[src/rtl/lcd_text_frame_if.sv]
// Host write port plus byte stream toward the HD44780 controller.
// master = frame source (lcd_text_frame), slave = host/controller side.
interface lcd_text_frame_if;
   logic       wr_en;
   logic [4:0] wr_addr;
   logic [7:0] wr_char;
   logic       refresh;
   logic       ctrl_ready;
   logic       out_valid;
   logic       out_rs;
   logic [7:0] out_data;
   logic       busy;
   logic       frame_done;

   modport master (
      input  wr_en, wr_addr, wr_char, refresh, ctrl_ready,
      output out_valid, out_rs, out_data, busy, frame_done
   );

   modport slave (
      output wr_en, wr_addr, wr_char, refresh, ctrl_ready,
      input  out_valid, out_rs, out_data, busy, frame_done
   );
endinterface

[src/rtl/lcd_text_frame.sv]
// 2xCOLS character buffer streamed to the LCD controller as one frame of command/data beats.
// Optional LCD_AUTO_REFRESH_EN: periodic refresh every REFRESH_CYCLES clocks.
module lcd_text_frame #(
   parameter int         COLS           = 16,
   parameter logic [7:0] LINE1_CMD      = 8'h80,
   parameter logic [7:0] LINE2_CMD      = 8'hC0,
   parameter int         REFRESH_CYCLES = 2_500_000
) (
   input  logic             clk,
   input  logic             rst,
   lcd_text_frame_if.master bus
);
   localparam int         DEPTH     = 2 * COLS;
   localparam int         AW        = $clog2(DEPTH);
   localparam logic [5:0] CMD2_BEAT = 6'(COLS + 1);
   localparam logic [5:0] LAST_BEAT = 6'(2 * COLS + 1);

   typedef enum logic [1:0] {IDLE, LOAD, SEND, DONE} state_t;

   state_t        state, state_nx;
   logic [7:0]    buf_q [DEPTH];
   logic [5:0]    beat;
   logic          pending;
   logic          valid_q, rs_q;
   logic [7:0]    data_q;
   logic          start, xfer, wr_ok, tick, set_p;
   logic          busy_c, done_c;
   logic [AW-1:0] cidx;
   logic          beat_rs;
   logic [7:0]    beat_data;

   assign start = (state == IDLE) && pending;
   assign xfer  = valid_q && bus.ctrl_ready;
   assign wr_ok = bus.wr_en && (int'(bus.wr_addr) < DEPTH);
   assign set_p = wr_ok || bus.refresh || tick;

`ifdef LCD_AUTO_REFRESH_EN
   localparam int CW = $clog2(REFRESH_CYCLES);
   logic [CW-1:0] rcnt;

   assign tick = (rcnt == CW'(REFRESH_CYCLES - 1));

   // Restarting on frame start keeps timer refreshes from stacking behind host frames.
   always_ff @(posedge clk or negedge rst)
      if (!rst)               rcnt <= '0;
      else if (start || tick) rcnt <= '0;
      else                    rcnt <= rcnt + 1'b1;
`else
   assign tick = 1'b0;
`endif

   always_ff @(posedge clk or negedge rst)
      if (!rst) state <= IDLE;
      else      state <= state_nx;

   always_comb begin
      state_nx = state;
      busy_c   = 1'b1;
      done_c   = 1'b0;
      unique case (state)
         IDLE: begin
            busy_c = 1'b0;
            if (pending) state_nx = LOAD;
         end
         LOAD: state_nx = SEND;
         SEND: if (xfer) state_nx = (beat == LAST_BEAT) ? DONE : LOAD;
         DONE: begin
            done_c   = 1'b1;
            state_nx = IDLE;
         end
         default: state_nx = IDLE;
      endcase
   end

   // Beat k maps to a command or to buf[k-1] (line 1) / buf[k-2] (line 2).
   always_comb begin
      beat_rs   = 1'b1;
      beat_data = LINE1_CMD;
      cidx      = AW'(beat - 6'd1);
      if (beat == 6'd0) begin
         beat_rs   = 1'b0;
         beat_data = LINE1_CMD;
      end else if (beat == CMD2_BEAT) begin
         beat_rs   = 1'b0;
         beat_data = LINE2_CMD;
      end else begin
         cidx      = (beat < CMD2_BEAT) ? AW'(beat - 6'd1) : AW'(beat - 6'd2);
         beat_data = buf_q[cidx];
      end
   end

   always_ff @(posedge clk or negedge rst)
      if (!rst) begin
         for (int i = 0; i < DEPTH; i++) buf_q[i] <= 8'h20;
      end else if (wr_ok) begin
         buf_q[bus.wr_addr] <= bus.wr_char;
      end

   always_ff @(posedge clk or negedge rst)
      if (!rst) begin
         pending <= 1'b1;
         beat    <= '0;
         valid_q <= 1'b0;
         rs_q    <= 1'b0;
         data_q  <= 8'h00;
      end else begin
         // A new request on the frame-start edge wins over the clear.
         pending <= set_p || (pending && !start);
         if (start)
            beat <= '0;
         else if (state == SEND && xfer && beat != LAST_BEAT)
            beat <= beat + 6'd1;
         if (state == LOAD) begin
            valid_q <= 1'b1;
            rs_q    <= beat_rs;
            data_q  <= beat_data;
         end else if (xfer) begin
            valid_q <= 1'b0;
         end
      end

   assign bus.out_valid  = valid_q;
   assign bus.out_rs     = rs_q;
   assign bus.out_data   = data_q;
   assign bus.busy       = busy_c;
   assign bus.frame_done = done_c;
endmodule
[src/flat_wrapper.sv]
// flat-port wrapper written by rule: the top's interface ports become plain ports
module lcd_text_frame_flat 
#(
   parameter int         COLS           = 16,
   parameter logic [7:0] LINE1_CMD      = 8'h80,
   parameter logic [7:0] LINE2_CMD      = 8'hC0,
   parameter int         REFRESH_CYCLES = 2_500_000
)
  (clk, rst, bus_wr_en, bus_wr_addr, bus_wr_char, bus_refresh, bus_ctrl_ready, bus_out_valid, bus_out_rs, bus_out_data, bus_busy, bus_frame_done);
  lcd_text_frame_if bus_i ();
  input  logic clk;
  input  logic rst;
  input wire logic [$bits(bus_i.wr_en)-1:0] bus_wr_en;
  input wire logic [$bits(bus_i.wr_addr)-1:0] bus_wr_addr;
  input wire logic [$bits(bus_i.wr_char)-1:0] bus_wr_char;
  input wire logic [$bits(bus_i.refresh)-1:0] bus_refresh;
  input wire logic [$bits(bus_i.ctrl_ready)-1:0] bus_ctrl_ready;
  output wire logic [$bits(bus_i.out_valid)-1:0] bus_out_valid;
  output wire logic [$bits(bus_i.out_rs)-1:0] bus_out_rs;
  output wire logic [$bits(bus_i.out_data)-1:0] bus_out_data;
  output wire logic [$bits(bus_i.busy)-1:0] bus_busy;
  output wire logic [$bits(bus_i.frame_done)-1:0] bus_frame_done;
  assign bus_i.wr_en = bus_wr_en;
  assign bus_i.wr_addr = bus_wr_addr;
  assign bus_i.wr_char = bus_wr_char;
  assign bus_i.refresh = bus_refresh;
  assign bus_i.ctrl_ready = bus_ctrl_ready;
  assign bus_out_valid = bus_i.out_valid;
  assign bus_out_rs = bus_i.out_rs;
  assign bus_out_data = bus_i.out_data;
  assign bus_busy = bus_i.busy;
  assign bus_frame_done = bus_i.frame_done;
  lcd_text_frame #(.COLS(COLS), .LINE1_CMD(LINE1_CMD), .LINE2_CMD(LINE2_CMD), .REFRESH_CYCLES(REFRESH_CYCLES)) u_core (.clk(clk), .rst(rst), .bus(bus_i));
endmodule
[config.mk]
export PLATFORM = asap7
export DESIGN_NAME = lcd_text_frame_flat
export DESIGN_NICKNAME = d
export VERILOG_FILES = /design/src/rtl/lcd_text_frame_if.sv /design/src/rtl/lcd_text_frame.sv /design/src/flat_wrapper.sv
export SDC_FILE = /design/constraint.sdc
export NUM_CORES = 1
export LEC_CHECK = 0
export ABC_AREA = 1
export BUFFER_PORTS_ARGS = -buffer_cell BUFx2_ASAP7_75t_R
export CAP_MARGIN = 20
export CORE_ASPECT_RATIO = 2
export CORE_MARGIN = 2.5
export CORE_UTILIZATION = 55
export CORNER = WC
export CTS_CLUSTER_SIZE = 10
export DETAILED_ROUTE_END_ITERATION = 8
export PLACE_DENSITY = 0.73
export SYNTH_ARGS = -nofsm -noshare
export SYNTH_HDL_FRONTEND = slang
export SYNTH_SLANG_ARGS = --single-unit
[constraint.sdc]
# times in ps, capacitances in fF
create_clock -name clk -period 1665 [get_ports clk]
set_clock_uncertainty 20 [all_clocks]
set_input_delay 333 -clock clk [delete_from_list [all_inputs] [get_ports clk]]
set_output_delay 333 -clock clk [all_outputs]
set_load 1 [all_outputs]
# --- Word-level counts from Yosys, hierarchy flattened ---
# Index checks and enable logic that the tools add are counted.
totals:
  regBits: 275
  wordCells: 90
  out_inout_bits: 12
op_classes:
  bitwise: 2
  n_reduce_logical: 14
  n_mux: 21
  addsub: 3
  magnitude_cmp: 4
  n_eq_ne: 8
op_table:
  columns: ["cell", "count"]
  rows:
  - ["bitwise mux 256 bit", 1]
  - ["binary-select mux 8 bit (select 5 bit)", 1]
  - ["demux 8 bit (select 5 bit)", 1]
  - ["2-to-1 mux 8 bit", 5]
  - [">= comparator 6 bit, second input constant", 2]
  - ["2-to-1 mux 6 bit", 2]
  - ["inverter 5 -> 6 bit", 2]
  - ["one-hot mux 2 bit (4 select lines)", 1]
  - ["adder 6 x 1 -> 6 bit, second input constant", 1]
  - ["equality test 6 x 5 -> 1 bit, second input constant", 1]
  - ["equality test 6 bit, second input constant", 1]
  - ["logical AND 1 bit", 6]
  - ["zero test 6 bit", 1]
  - ["less-than comparator 6 x 1 -> 1 bit, second input constant", 1]
  - ["less-than comparator 6 x 5 -> 1 bit, second input constant", 1]
  - ["2-to-1 mux 1 bit", 6]
  - ["2-to-1 mux 2 bit", 3]
  - ["inequality test 6 bit, second input constant", 1]
  - ["2-to-1 mux 5 bit", 1]
  - ["subtractor 5 x 1 -> 5 bit, second input constant", 1]
  - ["subtractor 5 x 2 -> 5 bit, second input constant", 1]
  - ["equality test 2 bit, second input constant", 2]
  - ["inequality test 2 x 1 -> 1 bit, second input constant", 2]
  - ["nonzero test 2 bit", 2]
  - ["5 further kinds", 6]

# --- Longest topological paths before layout ---
# Gate-level depths: netlist of run 1.
logic_depth:
  ltp_word: 8
  depth_mapped: 15

# --- Worst setup path after synthesis of run 1 ---
# OpenSTA, ideal clock, no wires.
synth_path:
  path_kind: "input -> register"
  startpoint: "in bus_wr_addr[0]"
  endpoint: "reg u_core.buf_q[30] (netlist name)"
  arrival_time_ps: 594.8
  slack_ps: 1016.0
  setup_ps: 34.2
  stages: 7
  required_time_ps: 1610.8
  cell_sequence: "INVx1 > AND3x1 > BUFx2 > NAND2x1 > BUFx2 > NAND2x1 > OA21x2"
synth_between:
  elab_chain_cells: 6
  word_cells_on_any_way: 7
  classes_between: "order compare (2); mux (3); bitwise (1); reduce/logical (1)"
synth_rtl:
  columns: ["item", "line_no", "source"]
  rows:
  - ["from (decl)", "flat_wrapper.sv:14", "input wire logic [$bits(bus_i.wr_addr)-1:0] bus_wr_addr;"]
  - ["inverter 5 -> 6 bit (not written as such) (*)", "lcd_text_frame.sv:96", "buf_q[bus.wr_addr] <= bus.wr_char;"]
  - [">= comparator 6 bit (not written as such) or less-than comparator 6 x 1 -> 1 bit (tied branches)", "lcd_text_frame.sv:96", null]
  - ["logical AND 1 bit (not written as such)", "lcd_text_frame.sv:96", null]
  - ["2-to-1 mux 8 bit (not written as such)", "lcd_text_frame.sv:96", null]
  - ["demux 8 bit (select 5 bit) (*)", "lcd_text_frame.sv:96", null]
  - ["bitwise mux 256 bit (*)", "lcd_text_frame.sv:96", null]
  - ["to (signal, indexed assignment)", "lcd_text_frame.sv:96", null]
  - ["to (decl)", "lcd_text_frame.sv:21", "logic [7:0] buf_q [DEPTH];"]
# Every way passes the cells marked *; elsewhere a longest branch is shown, timed or not.
# A chain may end at the register's enable or synchronous reset.

# --- Final worst setup path of run 1 ---
layout_path:
  startpoint: "reg u_core.beat[4]"
  endpoint: "reg u_core.data_q[6] (netlist: u_core.bus.out_data[6])"
layout_between:
  elab_chain_cells: 8
  word_cells_on_any_way: 12
  classes_between: "add/sub (2); order compare (1); eq/ne (1); mux (6); bitwise (1); reduce/logical (1)"
layout_rtl:
  columns: ["item", "line_no", "source"]
  rows:
  - ["from (decl)", "lcd_text_frame.sv:22", "logic [5:0] beat;"]
  - ["from (signal assigned)", "lcd_text_frame.sv:112", "beat <= beat + 6'd1;"]
  - ["subtractor 5 x 2 -> 5 bit (tied with other cells)", "lcd_text_frame.sv:87", "cidx = (beat < CMD2_BEAT) ? AW'(beat - 6'd1) : AW'(beat - 6'd2);"]
  - ["2-to-1 mux 5 bit", "lcd_text_frame.sv:87", null]
  - ["inverter 5 -> 6 bit (not written as such)", "lcd_text_frame.sv:88", "beat_data = buf_q[cidx];"]
  - ["binary-select mux 8 bit (select 5 bit)", "lcd_text_frame.sv:88", null]
  - ["2-to-1 mux 8 bit (not written as such) (2 in a row)", "lcd_text_frame.sv:88", null]
  - ["2-to-1 mux 8 bit", "lcd_text_frame.sv:83", "end else if (beat == CMD2_BEAT) begin"]
  - ["2-to-1 mux 8 bit (*)", "lcd_text_frame.sv:80", "if (beat == 6'd0) begin"]
  - ["to (signal assigned)", "lcd_text_frame.sv:116", "data_q <= beat_data;"]
  - ["to (decl)", "lcd_text_frame.sv:25", "logic [7:0] data_q;"]
# Every way passes the cells marked *; elsewhere a longest branch is shown, timed or not. The select of a mux whose other input is x is not followed.

==> summary by stage, run 1 <==
Clocking
Counting along the longest clock path gives a buffer depth of 3. TritonCTS built the clock tree. The tree is rooted in a BUFx8. The count of cells resized by post-cts repair is 0. TritonCTS created 31 clock buffers. The TritonCTS sink count is 275. The post-CTS setup buffer count is 0. The number of hold buffers added after CTS was 0. After clock tree synthesis, the clock-pin slew on the worst setup and hold paths is 18 ps. The deepest level of the CTS H-tree is 1. At the later pin of the worst-skew pair, clock insertion delay measures 145 ps.

Drt
Detailed routing inserted a total of 15238 vias. The iteration count of the initial detailed-routing pass is 6. The number of nets with antenna violations after routing is 0. Using the TritonRoute via totals, the vias-per-cell ratio works out to 7.566. Dividing the detail-routed wire length by the instance count gives 2.706 um. The violation count after the first detailed-route iteration is 399. Wires add up to 5.450 mm. The post-detailed-route DRC marker count is 0.

Timing
The minimum hold slack is 66.93 ps. The number of endpoints with negative hold slack in the final report is 0. Timing would allow up to 1158 MHz. The transition at the pin with the smallest max-transition slack is 316.4 ps. The count of final max-slew check failures is 0.

The worst slew margin relative to its limit is 0.01124. Setup repair after global routing left no endpoint under its margin. Setup total negative slack on the finished layout was measured at 0 ps. The final worst-path cycle share is 0.5186. Setup violations remaining at the end of the flow were counted as 0. The routed design could run at a clock period as short as 863.5 ps.

Synthesis
Ranked by total cell area, the synthesized netlist is headed by DFFASRHQNx1 47%, NAND2x1 11%, OA21x2 10%. The async set-reset flop share out of synthesis is 1.000. For this run, the number of Yosys warnings is 1. The synthesized area per cell is 0.1433 um^2. The portion of the post-synthesis area used by sequential elements is 0.4670. The count of different cell masters after synthesis is 30.

In the synthesized netlist the dominant register cell turns out to be DFFASRHQNx1. The synthesis-stage register bit count is 275. By count the netlist is led by 285 x NAND2x1, 275 x DFFASRHQNx1, 218 x OA21x2, 134 x AO21x1, 122 x NOR2x1. The top cell type by total area after synthesis is DFFASRHQNx1. The gate count of the mapped netlist is 1558. After synthesis the cells add up to 223.2 um^2. The share of synthesized area in the top cell type comes to 0.4670. The dominant cell by count in the synthesized netlist is NAND2x1.

Setup path
The startpoint kind of the worst setup timing path is a register. By startpoint and endpoint, the worst setup path is classified as register to register. The critical path goes through INVx2 -> OAI21x1 -> AOI21x1 -> NOR2x1 -> BUFx5 -> BUFx6f -> OA21x2 -> NAND2x1 -> AOI21x1 -> NAND2x1 -> NAND2x1 -> AOI21x1 -> OAI21x1. The element type at the critical path end is a register. Data arrives at the worst endpoint at 942 ps. In this design, the stage delay of the slowest critical-path cell is 133 ps. The critical path contains buffers and inverters numbering 3 combined.

For the worst setup path, the data required time is 1744 ps. The cell at the slowest stage of the critical path is DFFASRHQNx1. In this design, the largest share of critical-path delay is due to buffers and inverters. Along the worst path, the maximum fanout reaches 82.

GRT
The aggregate global routing overflow is 0. The total track usage is 0.1008. Entering global routing, the biggest net connects 83 pins. The global-route wire length before repair is 8.150 mm. The number of global-route vias before repair is 13718.

Floorplan
The y dimension of the die is 33.49 um. The die width is 19.25 um. The floorplan step defined a die boundary enclosing 644.6 um^2. The floorplan row count is 104.

The effective utilization at floorplan is 0.5598. The core region area is 398.8 um^2. The number of top-level design ports is 30.

Power and ir drop
The total design power is 0.6485 mW. Summed over all cells, the static leakage comes to 2383 nW. The maximum resistive drop on vdd is 1.299 mV.

Power spread over the standard cell area amounts to 2635 nW/um^2.

Finish
The net count of the finished layout is 1825. The core occupancy in the finished layout is 0.6171. The finished layout holds 2014 standard cells, fillers aside. The area added between synthesis and finish is 10.23%.

The total of fill cells in the finished design is 2205. Of the cells placed in the final design, the portion with a size suffix greater than 1 is 0.1883. The number of antenna diodes in the final layout is 0.

Place
Summed over all nets, the half-perimeter wirelength after detailed placement is 3.655 mm. The count of buffers inserted at the top-level ports is 29. The final estimated routing congestion in global placement is 0.6050. In this run, placement finished with an instance count of 1982.

Outcome
The run finished with clean final reports.

Min path
The worst hold path class is register to register.

Flow run
The number of violations of the max-capacitance limit is 0.
-- per-layer routing --
layer	GRT usage	routed length (um)
M2	0.2121	1683
M3	0.2356	3072
M4	0.01542	552
M5	0.01963	138
M6	0	3
M7	0	0
-- cell usage in the layout, fill, tap and decap left out, drive strengths merged, types with 5 or more instances in the layout --
cell type | Yosys | final
AOI211 | 22 | 22
NAND2 | 287 | 287
DFFASRHQN | 275 | 275
INV | 119 | 120
NOR2 | 122 | 122
OAI21 | 95 | 95
AO21 | 134 | 134
AOI21 | 110 | 110
AND2 | 25 | 25
AND3 | 23 | 23
AOI221 | 5 | 5
OA21 | 218 | 218
BUF | 109 | 82
TIEHI | 1 | 275
-- cell type report --
class / instances / area, um^2 / area share
multi-input combinational: 1054 / 104.7 / 0.4253
inverter: 119 / 5.424 / 0.02204
timing repair buffer: 51 / 4.053 / 0.01647
clock inverter: 1 / 0.08748 / 0.0003555
sequential: 275 / 104.2 / 0.4236
tap: 208 / 6.065 / 0.02465
tie: 275 / 12.03 / 0.04888
clock buffer: 31 / 9.506 / 0.03863
-- logic make-up after synthesis --
logic type             count (synthesis)  synth area share
AO/OA/AOI/OAI                        585            0.2816
XOR/XNOR                               3          0.002155
buffers and inverters                228           0.06400
flip-flops                           275            0.4670
other                                  1         0.0001959
AND/OR/NAND/NOR                      466            0.1851
-- final timing paths --
kind,startpoint,end,slack (ps),cells after the start
max reg2reg,u_core.beat[4],u_core.bus.out_data[6],802,13
max,u_core.beat[4],u_core.bus.out_data[6],802,13
min,u_core.bus.out_rs,u_core.bus.out_rs,67,1
min reg2reg,u_core.bus.out_rs,u_core.bus.out_rs,67,1
min in group asynchronous,rst,u_core.buf_q[160],184,1
max in group asynchronous,rst,u_core.buf_q[69],981,3
-- per-stage QoR --
stage                     area [um^2]  setup slack [ps]
final                           246.1             801.5
after global routing            246.1             783.2
after CTS                       246.1             841.2
after detailed placement        236.5             853.0
after global placement          236.5             862.3
after floorplan                 235.2              1016
-- power by group --
| part | internal [mW] | switching, mW | leakage, nW |
|---|---|---|---|
| registers | 0.178 | 0.0232 | 717 |
| clock network | 0.0956 | 0.0591 | 209 |
| logic | 0.116 | 0.173 | 1460 |
| total | 0.390 | 0.256 | 2380 |
-- flip-flops by register name, summed over array words and instances, names as in the netlist --
| name | flops |
|---|---|
| u_core.bus.out_data | 8 |
| u_core.state | 2 |
| u_core.bus.out_valid | 1 |
| u_core.pending | 1 |
| u_core.beat | 6 |
| u_core.bus.out_rs | 1 |
| u_core.buf_q | 256 |
(Power assumes the default switching activity.)
==> run 2: changes to the inputs <==
==> constraint.sdc (replaced) <==
# times in ps, capacitances in fF
create_clock -name clk -period 840 [get_ports clk]
set_clock_uncertainty 20 [all_clocks]
set_input_delay 168 -clock clk [delete_from_list [all_inputs] [get_ports clk]]
set_output_delay 168 -clock clk [all_outputs]
set_load 1 [all_outputs]
==> summary by stage, run 2 (synthesis gave the netlist of run 1 again) <==
Drt
The M3 wire length is 2.982 mm. In the routed layout, each cell is associated on average with a via count of 7.529. The post-detailed-route DRC marker count is 0.

Wire segments on M4 add up to 501 um in the final route. After detailed routing, the wire length on M2 is 1.691 mm. The via count is 15202.

After the first detailed-routing iteration, the DRC count stood at 271. The first detailed-routing pass took 4 iterations. The total length of routed wires is 5.354 mm. The average routed wire per standard cell is 2.652 um. The number of nets with antenna violations after routing is 0.

GRT
The global-route wire length before repair is 8.048 mm. The total track usage is 0.09918. The number of global-route vias before repair is 13677.

The pin count of the biggest net entering global routing is 82. The total overflow left after global routing is 0.

Timing
The number of endpoints with negative hold slack in the final report was 0. The count of final max-slew check failures is 0. In the finished design, the share of the clock period the worst path needs comes to 0.9102. The transition at the pin with the smallest max-transition slack is 283.0 ps. The shortest period the worst path allows is 764.5 ps. The count of final setup violators is 0. The achievable clock frequency is 1308 MHz. The worst slew margin relative to its limit is 0.1157. Setup repair after global routing left no endpoint under its margin. Setup total negative slack on the finished layout was measured at 0 ps.

Finish
Counting flops per register, the top entry is u_core.buf_q. The flip-flop count of the largest register after layout is 256. In the layout the commonest cells are 285 x NAND2x1, 275 x DFFASRHQNx1, 275 x TIEHIx1, 218 x OA21x2, 134 x AO21x1. Leaving out fill and tap cells, the most frequent cell in the layout is NAND2x1. Excluding fillers, the count of instances in the completed layout stands at 2019. The number of antenna diodes is 0. The area growth from synthesis to layout is 10.60%. For this run, the post-layout net count is 1829. The fraction of final layout cells sized beyond drive strength 1 is 0.1905.

Clocking
The post-CTS setup buffer count is 0. CTS built an H-tree with a depth of 1. The number of clock buffers added by TritonCTS is 31. The TritonCTS sink count is 275. Clock-pin slew was measured on the worst setup and hold paths at 18 ps. In this run the clock root is driven by a BUFx8. The maximum clock insertion buffer count is 3.

TritonCTS built the clock tree. The count of hold buffers inserted by post-cts repair is 0. The clock latency of the later-clocked register in the worst-skew pair is 148 ps. Once the clock tree was built, the resizer swapped 0 gates to a different size.

Setup path
The startpoint identified for the worst register-to-register timing path is u_core.beat[0]. The critical setup path kind is register to register. The element type at the critical path end is a register.

The endpoint of the worst-slack reg-to-reg timing path is u_core.bus.out_data[7]. The origin of the worst setup path is u_core.beat[0]. Counting cells, the worst reg-to-reg path comes to 13. The capturing element of the worst setup path is u_core.bus.out_data[7]. The worst register-to-register path has a setup slack of 75 ps. At the worst endpoint, the required time is 920 ps.

The cell at the slowest stage of the critical path is DFFASRHQNx1. The top fanout value on the critical path is 55. The maximum single-stage delay on the critical path is 126 ps. The worst setup path is launched from a register. The critical path goes through INVx4 -> AND3x4 -> INVx3 -> NAND2x2 -> NAND2x2 -> BUFx5 -> OA21x2 -> NAND2x1 -> AOI21x1 -> NAND2x1 -> NAND2x1 -> AOI21x1 -> AOI21x1. The arrival time reported for the critical path endpoint is 845 ps.

Power and ir drop
Of the total power, registers draw 0.309. Of the total power, the share spent switching nets is 0.3944. The share of total power dissipated in combinational logic is 0.451. The switching power is 0.5101 mW. For this design the ratio of total power to cell area is 5238 nW/um^2. The maximum resistive drop on vdd is 2.160 mV. The internal power consumption is 0.7809 mW. Of the total power, the clock network draws 0.240. The reported leakage power is 2412 nW.

Place
Detailed placement ended at an HPWL of 3.577 mm. In this run, placement finished with an instance count of 1986. The count of buffers inserted at the top-level ports is 29. At the end of routability-driven placement, the weighted congestion stood at 0.6004.

Outcome
The run finished with clean final reports.

Floorplan
The effective utilization at floorplan is 0.5598. The area enclosed by the die boundary is 644.6 um^2. The core region is 398.8 um^2.

The die width is 19.25 um. The floorplan row count is 104. For this design the top-level I/O count stands at 30. The die is 33.49 um tall.

Flow run
Across the run, the number of max-cap violations was 0.

Min path
The worst hold path class is input pin to asynchronous set/reset pin.
## run 2: how the worst min path moves through the flow
stage	endpoint	cells past startpoint	from
floorplan	u_core.bus.out_rs	1	u_core.bus.out_rs
global placement	u_core.bus.out_rs	1	u_core.bus.out_rs
detailed placement	u_core.bus.out_rs	1	u_core.bus.out_rs
CTS	u_core.buf_q[169]	1	rst
global route	u_core.buf_q[169]	1	rst
finish	u_core.buf_q[169]	1	rst
## run 2: metal layers
layer	track usage	vias to the layer above	part of all wire
M3	0.2286	1000	0.56
M1	-	5326	-
M2	0.2055	8759	0.32
M4	0.01725	117	0.094
M7	0	-	0
M6	0	0	0
M5	0.02479	0	0.033
## run 2: worst max-delay path, delay by kind of cell, from the launching register on
| family | cells | cell delay [ps] |
|---|---|---|
| buf+inv | 3 | 185 |
| flops | 1 | 126 |
| compound gates | 4 | 124 |
| simple gates | 6 | 215 |
## run 2: layout make-up
type | instances | area (um^2)
tie | 275 | 12.03
sequential | 275 | 104.2
multi-input combinational | 1054 | 104.7
clock inverter | 2 | 0.2333
fill | 2131 | 151.9
timing repair buffer | 55 | 4.739
clock buffer | 31 | 9.506
inverter | 119 | 5.424
tap | 208 | 6.065
## run 2: stage by stage
stage / setup WS [ps] / instance area, um^2 / power [mW] / hold WS (ps) / util
final: 75.46 / 246.9 / 1.293 / 14.19 / 0.6192
after global routing: 53.46 / 246.9 / 1.333 / 12.16 / 0.6192
after CTS: 91.70 / 246.9 / 1.291 / 23.25 / 0.6192
after detailed placement: 103.0 / 237.2 / 0.9813 / 70.45 / 0.5947
after global placement: 104.0 / 237.2 / 0.9779 / 70.67 / 0.5947
after floorplan: 275.6 / 235.2 / 0.8903 / 59.84 / -
## run 2: power by group through the flow
stage	sequential (mW)	clock, mW	combinational [mW]
final	0.400	0.310	0.583
after global routing	0.404	0.323	0.607
after CTS	0.400	0.312	0.579
after detailed placement	0.404	0	0.577
after global placement	0.404	0	0.574
after floorplan	0.395	0	0.495
==> run 3: changes to the inputs <==
--- a/config.mk
+++ b/config.mk
@@ -14,6 +14,7 @@
 export CORNER = WC
 export CTS_CLUSTER_SIZE = 10
 export DETAILED_ROUTE_END_ITERATION = 8
+export MAX_ROUTING_LAYER = M5
 export PLACE_DENSITY = 0.73
 export SYNTH_ARGS = -nofsm -noshare
 export SYNTH_HDL_FRONTEND = slang
==> summary by stage, run 3 (synthesis gave the netlist of run 1 again) <==
Floorplan
From bottom edge to top edge, the die measures 33.49 um. The die width is 19.25 um. The area enclosed by the die boundary is 644.6 um^2. The number of top-level design ports is 30. In this run the core area contains 104 standard-cell rows.

For this configuration, the core starts out at a cell density of 0.5598. The core region is 398.8 um^2.

Clocking
The register clock-pin slew on the reported worst setup and hold paths is 17 ps. TritonCTS built the clock tree. The clock passes through at most 3 buffers. In this run the number of H-tree levels came out at 1.

Once the clock tree was built, the resizer swapped 0 gates to a different size. At the later pin of the worst-skew pair, clock insertion delay measures 145 ps. Buffers inserted to repair hold after CTS numbered 0. Clock tree synthesis inserted a total of 31 buffers.

The post-CTS setup buffer count is 0. The cell at the root of the clock tree is BUFx8. The TritonCTS sink count is 275.

Setup path
Among all stages on the critical path, the largest delay is contributed by DFFASRHQNx1. STA puts the critical path data arrival time at 850 ps. The element type at the critical path end is a register.

At the worst endpoint, the required time is 918 ps. The startpoint kind of the worst setup timing path is a register. Among cell families on the critical path, the largest total delay comes from simple AND/OR/NAND/NOR gates.

The maximum single-stage delay on the critical path is 127 ps. The critical setup path kind is register to register. The top fanout value on the critical path is 55.

The signal on the critical path passes through INVx4 -> AND3x4 -> INVx3 -> NAND2x2 -> NAND2x2 -> BUFx5 -> OA21x2 -> NAND2x1 -> AOI21x1 -> NAND2x1 -> NAND2x1 -> AOI21x1 -> AOI21x1. The buffering stage count on the worst path with inverters included is 3.

Drt
After detailed routing, the number of remaining DRC violations is 0. The total length of routed wires is 5.369 mm. The iteration count of the initial detailed-routing pass is 4. Across all layers, the routed design uses 15181 vias. The count of nets left with antenna violations once routing finished came out at 0. The routed via count divided by cell count is 7.519. Dividing the detail-routed wire length by the instance count gives 2.659 um. The violation count after the first detailed-route iteration is 328.

GRT
For this run, the total global-route usage over all layers was measured as 0.1296. The number of global-route vias before repair is 13612. The global-route wire length before repair is 8.103 mm. The pin count of the biggest net entering global routing is 82. The aggregate global routing overflow is 0.

Place
The number of cells after detailed placement is 1987. The final estimated routing congestion in global placement is 0.6789. The final HPWL from detailed placement is 3.572 mm. During placement, the flow inserted port buffers numbering 29. The post-detailed-placement cell area is 237.2 um^2.

Min path
The worst hold path class is input pin to asynchronous set/reset pin.

Finish
The most common cell after layout, fill and taps aside is NAND2x1. The fraction of final layout cells sized beyond drive strength 1 is 0.1905. The area added between synthesis and finish is 10.55%. After routing the design area is 246.8 um^2.

Ranked by flip-flop count, first place goes to u_core.buf_q. The post-layout net count is 1830. The register with the most flip-flops in the layout has 256 of them. Once layout is complete, the cells apart from fillers number 2019. The total of fill cells in the finished design is 2152. The number of antenna diodes is 0. In the layout the commonest cells are 285 x NAND2x1, 275 x DFFASRHQNx1, 275 x TIEHIx1, 218 x OA21x2, 134 x AO21x1.

Timing
In this run the tightest slew margin relative to its limit is 0.09604. Subtracting the final worst setup slack from the clock period gives 772.0 ps. The count of final max-slew check failures is 0. Derived from the worst setup path, the maximum achievable clock frequency is 1295 MHz. Final hold analysis gives a worst-case slack of 24.93 ps. The number of endpoints with negative hold slack in the final report was 0. The setup TNS after final layout is 0 ps. Dividing the final minimum period by the clock period gives 0.9190. Setup repair after global routing left no endpoint under its margin. For the pin with the worst max-slew slack, the measured transition is 289.3 ps.

Setup violations remaining at the end of the flow were counted as 0.

Power and ir drop
Power spread over the standard cell area amounts to 5236 nW/um^2. For this design the static power due to leakage is 2409 nW. IR analysis of the VDD net gives a maximum drop of 2.690 mV.

Flow run
Across the run, the number of max-cap violations was 0.

Outcome
The run finished with clean final reports.
[run 3: cell count changes in the layout (fill, tap and decap cells not counted)]
cell    before  now
INVx8        1    0
BUFx5        3    7
BUFx6f       6    3
[run 3: per-stage QoR]
| stage | power [mW] | setup WS (ps) | util |
|---|---|---|---|
| after floorplan | 0.8903 | 275.6 | - |
| after global placement | 0.9784 | 104.5 | 0.5948 |
| after detailed placement | 0.9808 | 97.10 | 0.5948 |
| after CTS | 1.288 | 85.25 | 0.6189 |
| after global routing | 1.330 | 58.52 | 0.6189 |
| final | 1.292 | 68.02 | 0.6189 |
[run 3: worst register-to-register path, delay by kind of cell (launching register included)]
kind,cells,stage delay [ps]
buffers and inverters,3,190
flip-flops,1,127
AND/OR/NAND/NOR,6,223
AO/OA/AOI/OAI,4,167
[run 3: path summary, 6_finish.rpt]
kind	endpoint	cells past startpoint	startpoint	slack, ps
min in group clk	u_core.buf_q[33]	2	bus_wr_char[1]	47
worst max register to register	u_core.bus.out_data[7]	13	u_core.beat[0]	68
max in group asynchronous	u_core.buf_q[69]	2	rst	538
worst min-delay path	u_core.buf_q[172]	1	rst	25
worst min register to register	u_core.bus.out_rs	1	u_core.bus.out_rs	71
worst max-delay path	u_core.bus.out_data[7]	13	u_core.beat[0]	68
[run 3: per-layer routing]
metal / vias to the layer above / GRT usage / share of wire / wire (um)
M6: 0 / - / 0 / 0
M7: - / - / 0 / 0
M3: 968 / 0.2346 / 0.57 / 3064
M5: 0 / 0.01295 / 0.014 / 77
M1: 5327 / - / - / -
M4: 72 / 0.01633 / 0.10 / 543
M2: 8814 / 0.2113 / 0.31 / 1683
[run 3: layout make-up]
class                           count  area (um^2)  area share
Clock inverter                      1      0.08748   0.0003545
Sequential cell                   275        104.2      0.4224
Clock buffer                       31        9.506     0.03852
Timing Repair Buffer               56        4.768     0.01932
Tie cell                          275        12.03     0.04874
Inverter                          119        5.424     0.02198
Multi-Input combinational cell   1054        104.7      0.4241
Tap cell                          208        6.065     0.02458
[run 3: report_power, final]
| group | leakage [nW] | internal (mW) | switching (mW) |
|---|---|---|---|
| registers | 717 | 0.354 | 0.0459 |
| clock network | 209 | 0.190 | 0.118 |
| logic | 1480 | 0.236 | 0.346 |
